--- src/rtl/sobel_edge_stage_pkg.sv ---
// Shared widths, window types and helpers for the Sobel edge stage.
// A window is unpacked so that p[r][c] has row 0 oldest and column 0 oldest.
package sobel_pkg;

    localparam int WIN_W  = 72;
    localparam int PIX_W  = 8;
    localparam int GRAD_W = 11;
    localparam int MAG_W  = 11;

    typedef logic [PIX_W-1:0] pix_t;
    typedef pix_t [2:0][2:0]  win_t;

    function automatic win_t unpack_win(input logic [WIN_W-1:0] d);
        win_t w;
        for (int r = 0; r < 3; r++) begin
            for (int c = 0; c < 3; c++) begin
                w[r][c] = d[(2-r)*24 + (2-c)*8 +: PIX_W];
            end
        end
        return w;
    endfunction

    function automatic logic signed [GRAD_W-1:0] ext(input pix_t v);
        return $signed({{(GRAD_W-PIX_W){1'b0}}, v});
    endfunction

endpackage

--- src/rtl/sobel_edge_stage_if.sv ---
// AXI4-Stream style bundle used for both the window input and the pixel output.
interface sobel_axis_if #(parameter int W = 24) ();
    logic [W-1:0] tdata;
    logic         tvalid;
    logic         tready;
    logic         tuser;
    logic         tlast;

    modport master (output tdata, tvalid, tuser, tlast, input tready);
    modport slave  (input tdata, tvalid, tuser, tlast, output tready);
endinterface

--- src/rtl/sobel_edge_stage_kernel.sv ---
// Sobel arithmetic: stage 1 registers Gx/Gy, stage 2 registers |Gx|+|Gy|.
module sobel_kernel
    import sobel_pkg::*;
(
    input  logic             aclk,
    input  logic             en,
    input  logic [WIN_W-1:0] win,
    output logic [MAG_W-1:0] mag
);
    win_t                     p;
    logic signed [GRAD_W-1:0] gx_c;
    logic signed [GRAD_W-1:0] gy_c;
    logic signed [GRAD_W-1:0] gx;
    logic signed [GRAD_W-1:0] gy;
    logic        [MAG_W-1:0]  ax;
    logic        [MAG_W-1:0]  ay;

    // Partial sums never exceed 1020, so 11-bit signed holds every intermediate.
    always_comb begin
        p    = unpack_win(win);
        gx_c = (ext(p[0][2]) + (ext(p[1][2]) <<< 1) + ext(p[2][2]))
             - (ext(p[0][0]) + (ext(p[1][0]) <<< 1) + ext(p[2][0]));
        gy_c = (ext(p[2][0]) + (ext(p[2][1]) <<< 1) + ext(p[2][2]))
             - (ext(p[0][0]) + (ext(p[0][1]) <<< 1) + ext(p[0][2]));
    end

    assign ax = gx[GRAD_W-1] ? $unsigned(-gx) : $unsigned(gx);
    assign ay = gy[GRAD_W-1] ? $unsigned(-gy) : $unsigned(gy);

    always_ff @(posedge aclk) begin
        if (en) begin
            gx  <= gx_c;
            gy  <= gy_c;
            mag <= ax + ay;
        end
    end
endmodule

--- src/rtl/sobel_edge_stage.sv ---
// Sobel edge stage: 3-deep pipeline with shared stall, coordinate tracking,
// border masking, threshold/grey output and line-length checking.
module sobel_edge_stage
    import sobel_pkg::*;
#(
    parameter int IMG_WIDTH  = 640,
    parameter int IMG_HEIGHT = 480,
    parameter int THRESHOLD  = 100,
    parameter int BINARY_OUT = 1
) (
    input  logic          aclk,
    input  logic          aresetn,
    sobel_axis_if.slave   s_axis,
    sobel_axis_if.master  m_axis,
    output logic          line_len_err
);
    localparam int CW = (IMG_WIDTH  > 2) ? $clog2(IMG_WIDTH)  : 1;
    localparam int RW = (IMG_HEIGHT > 2) ? $clog2(IMG_HEIGHT) : 1;

    logic          en;
    logic          accept;
    logic          synced;
    logic [CW-1:0] col, bcol, ncol;
    logic [RW-1:0] row, brow, nrow;
    logic          border_c, err_c;
    logic          v1, u1, l1, e1, b1;
    logic          v2, u2, l2, e2, b2;
    logic [MAG_W-1:0] mag;
    logic [PIX_W-1:0] pix;

    assign en            = ~m_axis.tvalid | m_axis.tready;
    assign s_axis.tready = en;
    assign accept        = s_axis.tvalid & en;

    sobel_kernel u_kernel (
        .aclk (aclk),
        .en   (en),
        .win  (s_axis.tdata),
        .mag  (mag)
    );

    // bcol/brow are the coordinates of the beat on the input; col/row hold the next beat's.
    always_comb begin
        bcol = s_axis.tuser ? '0 : col;
        brow = s_axis.tuser ? '0 : row;
        ncol = bcol;
        nrow = brow;
        if (s_axis.tlast) begin
            ncol = '0;
            nrow = (brow == RW'(IMG_HEIGHT-1)) ? brow : brow + RW'(1);
        end else begin
            ncol = (bcol == CW'(IMG_WIDTH-1)) ? bcol : bcol + CW'(1);
        end
        border_c = (bcol < CW'(2)) | (brow < RW'(2));
        err_c    = s_axis.tlast ? (bcol != CW'(IMG_WIDTH-1)) : (bcol == CW'(IMG_WIDTH-1));
    end

    always_comb begin
        pix = (mag > MAG_W'(255)) ? 8'hFF : mag[PIX_W-1:0];
        if (BINARY_OUT != 0) begin
            pix = (mag >= MAG_W'(THRESHOLD)) ? 8'hFF : 8'h00;
        end
        if (b2) begin
            pix = '0;
        end
    end

    // Beats arriving before the first start-of-frame after reset are swallowed.
    always_ff @(posedge aclk) begin
        if (!aresetn) begin
            col           <= '0;
            row           <= '0;
            synced        <= 1'b0;
            {v1, u1, l1, e1, b1} <= '0;
            {v2, u2, l2, e2, b2} <= '0;
            m_axis.tvalid <= 1'b0;
            m_axis.tuser  <= 1'b0;
            m_axis.tlast  <= 1'b0;
            m_axis.tdata  <= '0;
            line_len_err  <= 1'b0;
        end else begin
            if (accept) begin
                col <= ncol;
                row <= nrow;
                if (s_axis.tuser) begin
                    synced <= 1'b1;
                end
            end
            line_len_err <= en & v2 & e2;
            if (en) begin
                v1 <= s_axis.tvalid & (s_axis.tuser | synced);
                u1 <= s_axis.tuser;
                l1 <= s_axis.tlast;
                e1 <= err_c;
                b1 <= border_c;
                {v2, u2, l2, e2, b2} <= {v1, u1, l1, e1, b1};
                m_axis.tvalid <= v2;
                m_axis.tuser  <= u2;
                m_axis.tlast  <= l2;
                m_axis.tdata  <= {3{pix}};
            end
        end
    end
endmodule

--- src/flat_wrapper.sv ---
// flat-port wrapper written by rule: the top's interface ports become plain ports
module sobel_edge_stage_flat import sobel_pkg::*;
#(
    parameter int IMG_WIDTH  = 640,
    parameter int IMG_HEIGHT = 480,
    parameter int THRESHOLD  = 100,
    parameter int BINARY_OUT = 1
)
  (aclk, aresetn, line_len_err, s_axis_tdata, s_axis_tvalid, s_axis_tuser, s_axis_tlast, s_axis_tready, m_axis_tdata, m_axis_tvalid, m_axis_tuser, m_axis_tlast, m_axis_tready);
  sobel_axis_if #(.W(72)) s_axis_i ();
  sobel_axis_if #(.W(24)) m_axis_i ();
  input  logic aclk;
  input  logic aresetn;
  output logic line_len_err;
  input wire logic [$bits(s_axis_i.tdata)-1:0] s_axis_tdata;
  input wire logic [$bits(s_axis_i.tvalid)-1:0] s_axis_tvalid;
  input wire logic [$bits(s_axis_i.tuser)-1:0] s_axis_tuser;
  input wire logic [$bits(s_axis_i.tlast)-1:0] s_axis_tlast;
  output wire logic [$bits(s_axis_i.tready)-1:0] s_axis_tready;
  output wire logic [$bits(m_axis_i.tdata)-1:0] m_axis_tdata;
  output wire logic [$bits(m_axis_i.tvalid)-1:0] m_axis_tvalid;
  output wire logic [$bits(m_axis_i.tuser)-1:0] m_axis_tuser;
  output wire logic [$bits(m_axis_i.tlast)-1:0] m_axis_tlast;
  input wire logic [$bits(m_axis_i.tready)-1:0] m_axis_tready;
  assign s_axis_i.tdata = s_axis_tdata;
  assign s_axis_i.tvalid = s_axis_tvalid;
  assign s_axis_i.tuser = s_axis_tuser;
  assign s_axis_i.tlast = s_axis_tlast;
  assign s_axis_tready = s_axis_i.tready;
  assign m_axis_tdata = m_axis_i.tdata;
  assign m_axis_tvalid = m_axis_i.tvalid;
  assign m_axis_tuser = m_axis_i.tuser;
  assign m_axis_tlast = m_axis_i.tlast;
  assign m_axis_i.tready = m_axis_tready;
  sobel_edge_stage #(.IMG_WIDTH(IMG_WIDTH), .IMG_HEIGHT(IMG_HEIGHT), .THRESHOLD(THRESHOLD), .BINARY_OUT(BINARY_OUT)) u_core (.aclk(aclk), .aresetn(aresetn), .s_axis(s_axis_i), .m_axis(m_axis_i), .line_len_err(line_len_err));
endmodule
--- config.mk ---
export PLATFORM = asap7
export DESIGN_NAME = sobel_edge_stage_flat
export DESIGN_NICKNAME = d
export VERILOG_FILES = /design/src/rtl/sobel_edge_stage_pkg.sv /design/src/rtl/sobel_edge_stage_if.sv /design/src/rtl/sobel_edge_stage_kernel.sv /design/src/rtl/sobel_edge_stage.sv /design/src/flat_wrapper.sv
export SDC_FILE = /design/constraint.sdc
export NUM_CORES = 1
export LEC_CHECK = 0
export BUFFER_PORTS_ARGS = -buffer_cell BUFx4_ASAP7_75t_R
export CORE_MARGIN = 2
export CORE_UTILIZATION = 59
export CORNER = BC
export CTS_BUF_LIST = BUFx8_ASAP7_75t_R
export DETAILED_ROUTE_END_ITERATION = 6
export PLACE_DENSITY = 0.94
export SETUP_SLACK_MARGIN = 2.0
export SLEW_MARGIN = 0
export SYNTH_ARGS = -nofsm -noshare
export SYNTH_HDL_FRONTEND = slang
export SYNTH_SLANG_ARGS = --single-unit
export TNS_END_PERCENT = 50
--- constraint.sdc ---
# times in ps, capacitances in fF
create_clock -name aclk -period 427 [get_ports aclk]
set_input_delay 21.35 -clock aclk [delete_from_list [all_inputs] [get_ports aclk]]
set_output_delay 21.35 -clock aclk [all_outputs]
set_load 3 [all_outputs]
==> summary.txt, run 1 <==
outcome = finished clean
largest net degree at the start of global routing = 49
CTS tree = built
clock-pin transition on the worst setup and hold timing paths = 12 ps
final wirelength = 1.42 mm
r2r setup slk = 134 ps
Startpoint Class = primary input
largest family of logic cells by synthesized area = adder cells
via count = 5267
# IOs = 107
Reg2Reg Depth = 11
RSZ-0062 raised after global routing = no
chip height = 15.7 um
Initial Util = 61.4%
core area = 132 um2
xor-xnor portion of the synthesized cell area = 13.0%
WP data required = 464 ps
total power = 2250 uW
Leak = 0.0624 uW
crit path buf inv count = 5
Critical Path AT = 422 ps
Worst Hold Class = in2reg
reg-to-reg startpoint = u_core.u_kernel.gy[0]
Initial DRT Pass Iterations = 3
Root Driver = BUFx8
fraction of layout cells with a size suffix above 1 = 41.3%
die width = 15.7 um
complex-gate fraction of the synthesized area = 14.4%
CP Capture Type = register
Max IR drop VDD = 8.52 mV
first-pass GRT wire length = 2.42 mm
sequential-to-total area share from yosys stat = 23.5%
DP Worst Slack = -6.51 ps
post-synthesis adder-cell area fraction = 20.8%
Final Setup Violations = 0
max-cap viol count = 0
Final period util = 90.2%
vias per cell = 6.58
antenna-violating nets left = 0
Critical R2R Capture = u_core.u_kernel.mag[9]
pwr dens = 24300 mW/mm2
final setup TNS = 0 ps
syn_nets = 785
Synth Area per Inst = 0.126 um2
global route overflow = 0
H-tree Lvls = 3
critical path's most frequent cell = MAJx2
Yosys reg bits = 65
clk sinks = 65
final instance area = 92.4 um2
n_diodes = 0
Post-CTS Hold Fix Bufs = 0
Simple-Gate Fraction of Synth Area = 17.0%
Hold Path Sink = u_core.l1
# Post-CTS Setup Buffers = 0
gpl congestion = 0.566
Netlist cell types = 43
Iteration-0 DRC Markers = 93
number of remaining DRC errors = 0
DP Wirelength = 1.21 mm
input/output buffers = 98
Fill cells = 536
cts repair resizes = 0
Layout Nets = 855
Die ar. = 247 um2
worst hold path depth = 2
drt wl/cell = 1.77 um
worst-path maximum fanout = 2
Tmin final = 385 ps
Mapped Cells = 642
worst rel slew slack = 61.7%
dpl cell area = 90.2 um2
Layout area overhead = 14.3%
Post-Syn Area = 80.8 um2
CP Cell Sequence = BUFx4, INVx1, FAx1, INVx1, FAx1, FAx1, INVx1, FAx1, INVx1, FAx1, MAJx2, MAJx2, MAJx2, MAJx2, MAJx2, MAJx2, AO21x1
pins over their slew limit = 0
clock latency on the worst-skew pair = 41 ps
row count = 42
most common cell after layout, fill and taps aside = INVx1
Hold Fails Final Rpt = 0
Num CTS Buffers = 9
Fmax = 2600 MHz
CP top delay family = adder cells
Worst Hold Launch = s_axis_tlast
final setup margin = 41.7 ps
critical path class = in2reg
final setup skew = 2.87 ps
aggregate global-route resource usage = 7.25%
Worst path max stage delay = 50 ps
warning count from the yosys run = 1
Slew @ Worst Pin = 122 ps
most frequent cells in the layout = 129 x INVx1, 98 x BUFx4, 65 x FAx1, 65 x DFFHQNx1, 39 x XNOR2x2
number of global-route vias before repair = 5354
Crit-path slowest cell = FAx1
buffers from clock root to sink, at most = 2
## power by group
group / internal (uW) / leakage (uW) / switching, uW / total (uW)
Clock: 104 / 0.00178 / 96.3 / 201
Sequential: 387 / 0.0102 / 83.0 / 470
Combinational: 955 / 0.0504 / 619 / 1570
## flip-flops by register name (all words and copies together), names as in the netlist
register / count
u_core.e2: 1
u_core.e1: 1
u_core.u1: 1
u_core.v2: 1
u_core.u2: 1
u_core.l1: 1
u_core.row: 9
u_core.u_kernel.mag: 9
u_core.b1: 1
u_core.m_axis.tuser: 1
u_core.col: 10
u_core.l2: 1
u_core.line_len_err: 1
u_core.u_kernel.gx: 10
u_core.m_axis.tdata: 1
u_core.m_axis.tvalid: 1
u_core.v1: 1
u_core.u_kernel.gy: 11
u_core.b2: 1
u_core.m_axis.tlast: 1
u_core.synced: 1
## kinds of logic (layout without fill, tap and decap cells)
| family | after synthesis | after routing |
|---|---|---|
| adders and majority gates | 92 | 92 |
| and+or+nand+nor | 146 | 146 |
| AOI/OAI and AO/OA | 100 | 100 |
| xor gates and xnor gates | 65 | 65 |
| DFF | 65 | 65 |
| buffers and inverters | 174 | 249 |
## metrics by stage
stage / utilization (%) / cells / hold slack (ps)
final: 70.2 / 801 / 13.2
after global placement: 68.5 / 785 / 41.0
after CTS: 70.2 / 801 / 11.7
after global routing: 70.2 / 801 / 11.5
after floorplan: - / 642 / 22.5
after detailed placement: 68.5 / 785 / 41.5
## area by class of cell
class                   instances  area, um2  area share (%)
flip-flops and latches         65       19.0            20.5
repair buffers                104       10.5            11.4
well taps                      84       2.45            2.65
multi-input cells             403       52.6            57.0
clock inverters                 7      0.569           0.616
inverters                     129       5.66            6.12
clock buffers                   9       1.57            1.70
## synth_stat cells, drive strengths merged
master	count	area, um2
XNOR2	41	6.60
OR5	5	0.583
BUF	45	3.54
NOR2	23	2.01
AO32	1	0.117
NOR3	1	0.160
AND4	7	0.729
XOR2	24	3.86
OA31	1	0.219
AND5	4	0.642
AO31	5	1.17
DFFHQN	65	19.0
AO221	3	0.437
AO22	1	0.131
OR3	14	1.28
INV	129	5.66
OAI21	7	0.816
AND2	23	2.07
OA21	21	2.14
AND3	22	1.94
FA	65	13.3
NAND2	32	2.86
NAND3	1	0.160
AOI21	7	0.816
OAI22	5	0.729
AO21	29	2.54
OR4	4	0.423
MAJ	27	3.54
AOI221	2	0.408
OA211	18	2.10
OR2	10	0.875
## worst max-delay path by stage
stage / start / end / depth (start not counted)
global route: s_axis_tdata[2] / u_core.u_kernel.gy[10] / 17
CTS: s_axis_tdata[2] / u_core.u_kernel.gy[10] / 17
global placement: s_axis_tdata[2] / u_core.u_kernel.gy[10] / 17
detailed placement: s_axis_tdata[2] / u_core.u_kernel.gy[10] / 17
finish: s_axis_tdata[2] / u_core.u_kernel.gy[10] / 17
floorplan: s_axis_tdata[64] / u_core.u_kernel.gx[10] / 17
## metal layers
| metal | wire (um) | track usage, % | vias to the layer above | part of all wire [%] |
|---|---|---|---|---|
| M2 | 475 | 14.1 | 2908 | 34 |
| M7 | 1 | 0.0699 | - | 0.071 |
| M4 | 148 | 2.97 | 50 | 10 |
| M6 | 0 | 0.0500 | 2 | 0 |
| M3 | 732 | 15.5 | 283 | 52 |
| M1 | - | - | 2022 | - |
| M5 | 58 | 2.44 | 2 | 4.1 |
Power figures use the tool's default switching activity.
==> inputs of run 2 (changes only) <==
clock period = 410 ps   (was 427 ps; I/O delays follow)
==> summary.txt, run 2 (synthesis results as in run 1) <==
DR top layer = M5
RSZ-0062 raised after global routing = no
number of global-route vias before repair = 5330
final setup TNS = 0 ps
aggregate global-route resource usage = 7.31%
drt wl/cell = 1.77 um
first-pass GRT wire length = 2.44 mm
Root Driver = BUFx8
Num CTS Buffers = 9
Initial Util = 61.4%
vias per cell = 6.42
gpl congestion = 0.561
CP Capture Type = register
Worst Hold Class = in2reg
input/output buffers = 98
Worst path max stage delay = 50 ps
Max IR drop VDD = 9.02 mV
WP data required = 446 ps
Final Setup Violations = 0
Final period util = 92.7%
# IOs = 107
Fmax = 2630 MHz
antenna-violating nets left = 0
# Post-CTS Setup Buffers = 0
Flop pwr share = 20.6%
Leak = 0.0631 uW
Combinational Power Share = 70.3%
routed length on M3 = 736 um
switching power = 844 uW
internal power = 1540 uW
Startpoint Class = primary input
Fill cells = 524
Tmin final = 380 ps
Hold Fails Final Rpt = 0
largest net degree at the start of global routing = 49
Post-CTS Hold Fix Bufs = 0
CP Cell Sequence = BUFx4, INVx1, FAx1, INVx1, FAx1, FAx1, INVx1, FAx1, INVx1, FAx1, MAJx2, MAJx2, MAJx2, MAJx2, MAJx2, MAJx2, AO21x1
max FFs per register = 11
Die ar. = 247 um2
clock latency on the worst-skew pair = 41 ps
Critical Path AT = 417 ps
worst rel slew slack = 62.9%
Crit-path slowest cell = FAx1
H-tree Lvls = 3
chip height = 15.7 um
critical path class = in2reg
critical path's most frequent cell = MAJx2
clk sinks = 65
M4 wire length = 140 um
global route overflow = 0
max-cap viol count = 0
CTS tree = built
Final Core Density = 70.8%
sw frac = 35.3%
worst-path maximum fanout = 2
CP top delay family = adder cells
number of remaining DRC errors = 0
M2 Wirelength = 501 um
r2r setup slk = 114 ps
n_diodes = 0
Clock Power Share = 9.1%
final setup skew = 2.75 ps
Initial DRT Pass Iterations = 3
Slew @ Worst Pin = 119 ps
pwr dens = 25600 mW/mm2
fraction of layout cells with a size suffix above 1 = 42.1%
outcome = finished clean
die width = 15.7 um
Regs by FF count = u_core.u_kernel.gy (11), u_core.col (10), u_core.u_kernel.gx (10)
Iteration-0 DRC Markers = 115
Layout Nets = 864
most frequent cells in the layout = 128 x INVx1, 98 x BUFx4, 65 x FAx1, 65 x DFFHQNx1, 39 x XNOR2x2
Layout area overhead = 15.4%
final wirelength = 1.44 mm
core area = 132 um2
via count = 5199
cts repair resizes = 0
buffers from clock root to sink, at most = 2
crit path buf inv count = 5
row count = 42
clock-pin transition on the worst setup and hold timing paths = 12 ps
pins over their slew limit = 0
DP Wirelength = 1.21 mm
most common cell after layout, fill and taps aside = INVx1
Top reg by flops = u_core.u_kernel.gy
run 2: cell count changes in the layout (fill, tap and decap cells not counted):
cell	before	now
INVx1	129	128
BUFx8	9	10
INVx2	1	2
BUFx3	6	15
INVx3	3	2
run 2: final cells by class:
cell class / count / area, um2 / share of cell area, %
Clock buffer: 10 / 1.75 / 1.88
Sequential cell: 65 / 19.0 / 20.3
Inverter: 129 / 5.66 / 6.07
Multi-Input combinational cell: 403 / 52.6 / 56.4
Timing Repair Buffer: 113 / 11.3 / 12.1
Clock inverter: 6 / 0.510 / 0.547
Tap cell: 84 / 2.45 / 2.63
run 2: through the flow:
step	hold WS (ps)	setup slack [ps]	cells	power (uW)	instance area [um2]
floorplan	21.6	11.8	642	2010	80.8
global placement	40.7	-7.45	794	2140	91.0
detailed placement	41.6	-17.0	794	2170	91.0
CTS	11.1	29.4	810	2400	93.3
global route	11.0	17.6	810	2470	93.3
finish	12.0	29.9	810	2390	93.3
run 2: final timing paths:
kind / endpoint / cells after the start / startpoint
worst min register to register: u_core.line_len_err / 2 / u_core.e2
worst max-delay path: u_core.u_kernel.gy[10] / 17 / s_axis_tdata[2]
worst max register to register: u_core.u_kernel.mag[9] / 11 / u_core.u_kernel.gy[10]
worst min-delay path: u_core.col[5] / 3 / s_axis_tlast
run 2: power by group through the flow:
stage               logic (uW)  registers (uW)  clock network [uW]
CTS                       1690             490                 219
global route              1750             496                 227
detailed placement        1680             496                   0
floorplan                 1540             469                   0
global placement          1640             494                   0
finish                    1680             491                 218
run 2: worst reg2reg max path: stages, from the launching register on:
cell and delay [ps]:
DFFHQNx1 63, XOR2x2 35, AO21x1 19, AO221x1 27, AO31x2 17, MAJx2 23, AOI21x1 12, FAx1 20
AO21x1 23, MAJx2 22, XNOR2x1 15, OA21x2 17
run 2: routing by layer:
layer | GRT usage (%) | vias to the layer above
M1 | - | 2036
M2 | 14.6 | 2835
M3 | 15.6 | 282
M5 | 2.25 | 0
M7 | 0 | -
M6 | 0 | 0
M4 | 2.81 | 46
==> inputs of run 3 (changes only) <==
--- a/config.mk
+++ b/config.mk
@@ -8,3 +8,2 @@
 export BUFFER_PORTS_ARGS = -buffer_cell BUFx4_ASAP7_75t_R
-export CORE_MARGIN = 2
 export CORE_UTILIZATION = 59
@@ -14,2 +13,3 @@
 export PLACE_DENSITY = 0.94
+export RECOVER_POWER = 100
 export SETUP_SLACK_MARGIN = 2.0
==> constraint.sdc (replaced) <==
# times in ps, capacitances in fF
create_clock -name aclk -period 410 [get_ports aclk]
set_input_delay 41 -clock aclk [delete_from_list [all_inputs] [get_ports aclk]]
set_output_delay 41 -clock aclk [all_outputs]
set_load 3 [all_outputs]
==> summary.txt, run 3 (synthesis results as in run 1) <==
Initial Util = 59.7%
Leak = 0.0632 uW
Initial DRT Pass Iterations = 4
Iteration-0 DRC Markers = 180
crit path buf inv count = 5
WP data required = 448 ps
clock-pin transition on the worst setup and hold timing paths = 12 ps
worst-path maximum fanout = 2
CP Capture Type = register
outcome = finished clean
Regs by FF count = u_core.u_kernel.gy (11), u_core.col (10), u_core.u_kernel.gx (10)
Num CTS Buffers = 9
first-pass GRT wire length = 2.47 mm
clk sinks = 65
Max IR drop VDD = 9.21 mV
Top reg by flops = u_core.u_kernel.gy
row count = 43
input/output buffers = 98
DP Worst Slack = -37.1 ps
hold slack = 31.0 ps
drt wl/cell = 1.71 um
RSZ-0062 raised after global routing = no
largest net degree at the start of global routing = 49
core area = 135 um2
Worst path max stage delay = 50 ps
Worst Hold Class = in2reg
Layout area overhead = 16.3%
gpl congestion = 0.541
Layout Nets = 872
pins over their slew limit = 0
Hold Fails Final Rpt = 0
Final period util = 96.4%
final setup skew = 2.95 ps
Root Driver = BUFx8
critical path's most frequent cell = MAJx2
aggregate global-route resource usage = 9.71%
global route overflow = 0
die width = 13.7 um
most common cell after layout, fill and taps aside = INVx1
CTS tree = built
Final Core Density = 69.4%
final wirelength = 1.40 mm
max FFs per register = 11
chip height = 13.7 um
number of remaining DRC errors = 0
most frequent cells in the layout = 128 x INVx1, 98 x BUFx4, 65 x FAx1, 65 x DFFHQNx1, 39 x XNOR2x2
# IOs = 107
pwr dens = 25400 mW/mm2
critical path class = in2reg
antenna-violating nets left = 0
number of global-route vias before repair = 5652
Tmin final = 395 ps
Die ar. = 188 um2
H-tree Lvls = 3
final setup margin = 14.9 ps
Critical Path AT = 433 ps
CP Cell Sequence = BUFx4, INVx1, FAx1, INVx1, FAx1, FAx1, INVx1, FAx1, INVx1, FAx1, MAJx2, MAJx2, MAJx2, MAJx2, MAJx2, MAJx2, AO21x1
max-cap viol count = 0
Fmax = 2530 MHz
Final Setup Violations = 0
Crit-path slowest cell = FAx1
worst rel slew slack = 48.5%
Slew @ Worst Pin = 165 ps
clock latency on the worst-skew pair = 41 ps
CP top delay family = adder cells
vias per cell = 6.52
fraction of layout cells with a size suffix above 1 = 42.2%
Startpoint Class = primary input
DP Wirelength = 1.18 mm
buffers from clock root to sink, at most = 2
via count = 5350
n_diodes = 0
## run 3: worst paths after layout
path | startpoint | slack, ps | depth (start not counted) | endpoint
max | s_axis_tdata[2] | 15 | 17 | u_core.u_kernel.gy[10]
min | s_axis_tlast | 31 | 2 | u_core.l1
max reg2reg | u_core.u_kernel.gy[10] | 119 | 11 | u_core.u_kernel.mag[9]
min reg2reg | u_core.u_kernel.mag[8] | 43 | 1 | u_core.u_kernel.mag[8]
## run 3: area by class of cell
| type | instances | area (um2) |
|---|---|---|
| inverter | 129 | 5.66 |
| clock inverter | 7 | 0.875 |
| multi-input combinational | 403 | 52.5 |
| tap | 86 | 2.51 |
| timing repair buffer | 121 | 11.9 |
| sequential | 65 | 19.0 |
| clock buffer | 9 | 1.57 |
| fill | 593 | 41.4 |
## run 3: worst register-to-register path: cells and delay by family (launching register included)
| family | cells | stage delay (ps) |
|---|---|---|
| adder cells (fa/ha/maj) | 3 | 63 |
| flip-flops | 1 | 63 |
| XOR/XNOR | 2 | 51 |
| AO/OA/AOI/OAI | 6 | 112 |
## run 3: power by group
part / switching (uW) / leakage (uW) / internal [uW]
combinational: 657 / 0.0511 / 1030
sequential: 86.8 / 0.0102 / 403
clock: 106 / 0.00188 / 111
total: 849 / 0.0632 / 1540
## run 3: timing repair
item / in CTS / in global routing
setup endpoints to repair: 0 / 1
gates resized for setup: 0 / 0
setup buffers: 0 / 1
hold endpoints to repair: 0 / 0
hold buffers: 0 / 0
## run 3: metal layers
layer / wire length, um / GRT usage, % / part of all wire (%) / vias up
M1: - / - / - / 2051
M2: 454 / 19.0 / 32 / 2967
M3: 773 / 21.5 / 55 / 275
M4: 116 / 2.96 / 8.3 / 57
M5: 60 / 3.63 / 4.3 / 0
M6: 0 / 0 / 0 / 0
M7: 0 / 0 / 0 / -
## run 3: metrics by stage
| stage | instance area, um2 | cells | setup TNS (ps) | power [uW] |
|---|---|---|---|---|
| 3_5_place_dp | 91.7 | 803 | -182 | 2190 |
| 2_1_floorplan | 80.8 | 642 | 0 | 2010 |
| 3_3_place_gp | 91.7 | 803 | -106 | 2150 |
| 5_1_grt | 94.0 | 820 | 0 | 2470 |
| 6_report | 94.0 | 820 | 0 | 2390 |
| 4_1_cts | 94.1 | 819 | 0 | 2400 |
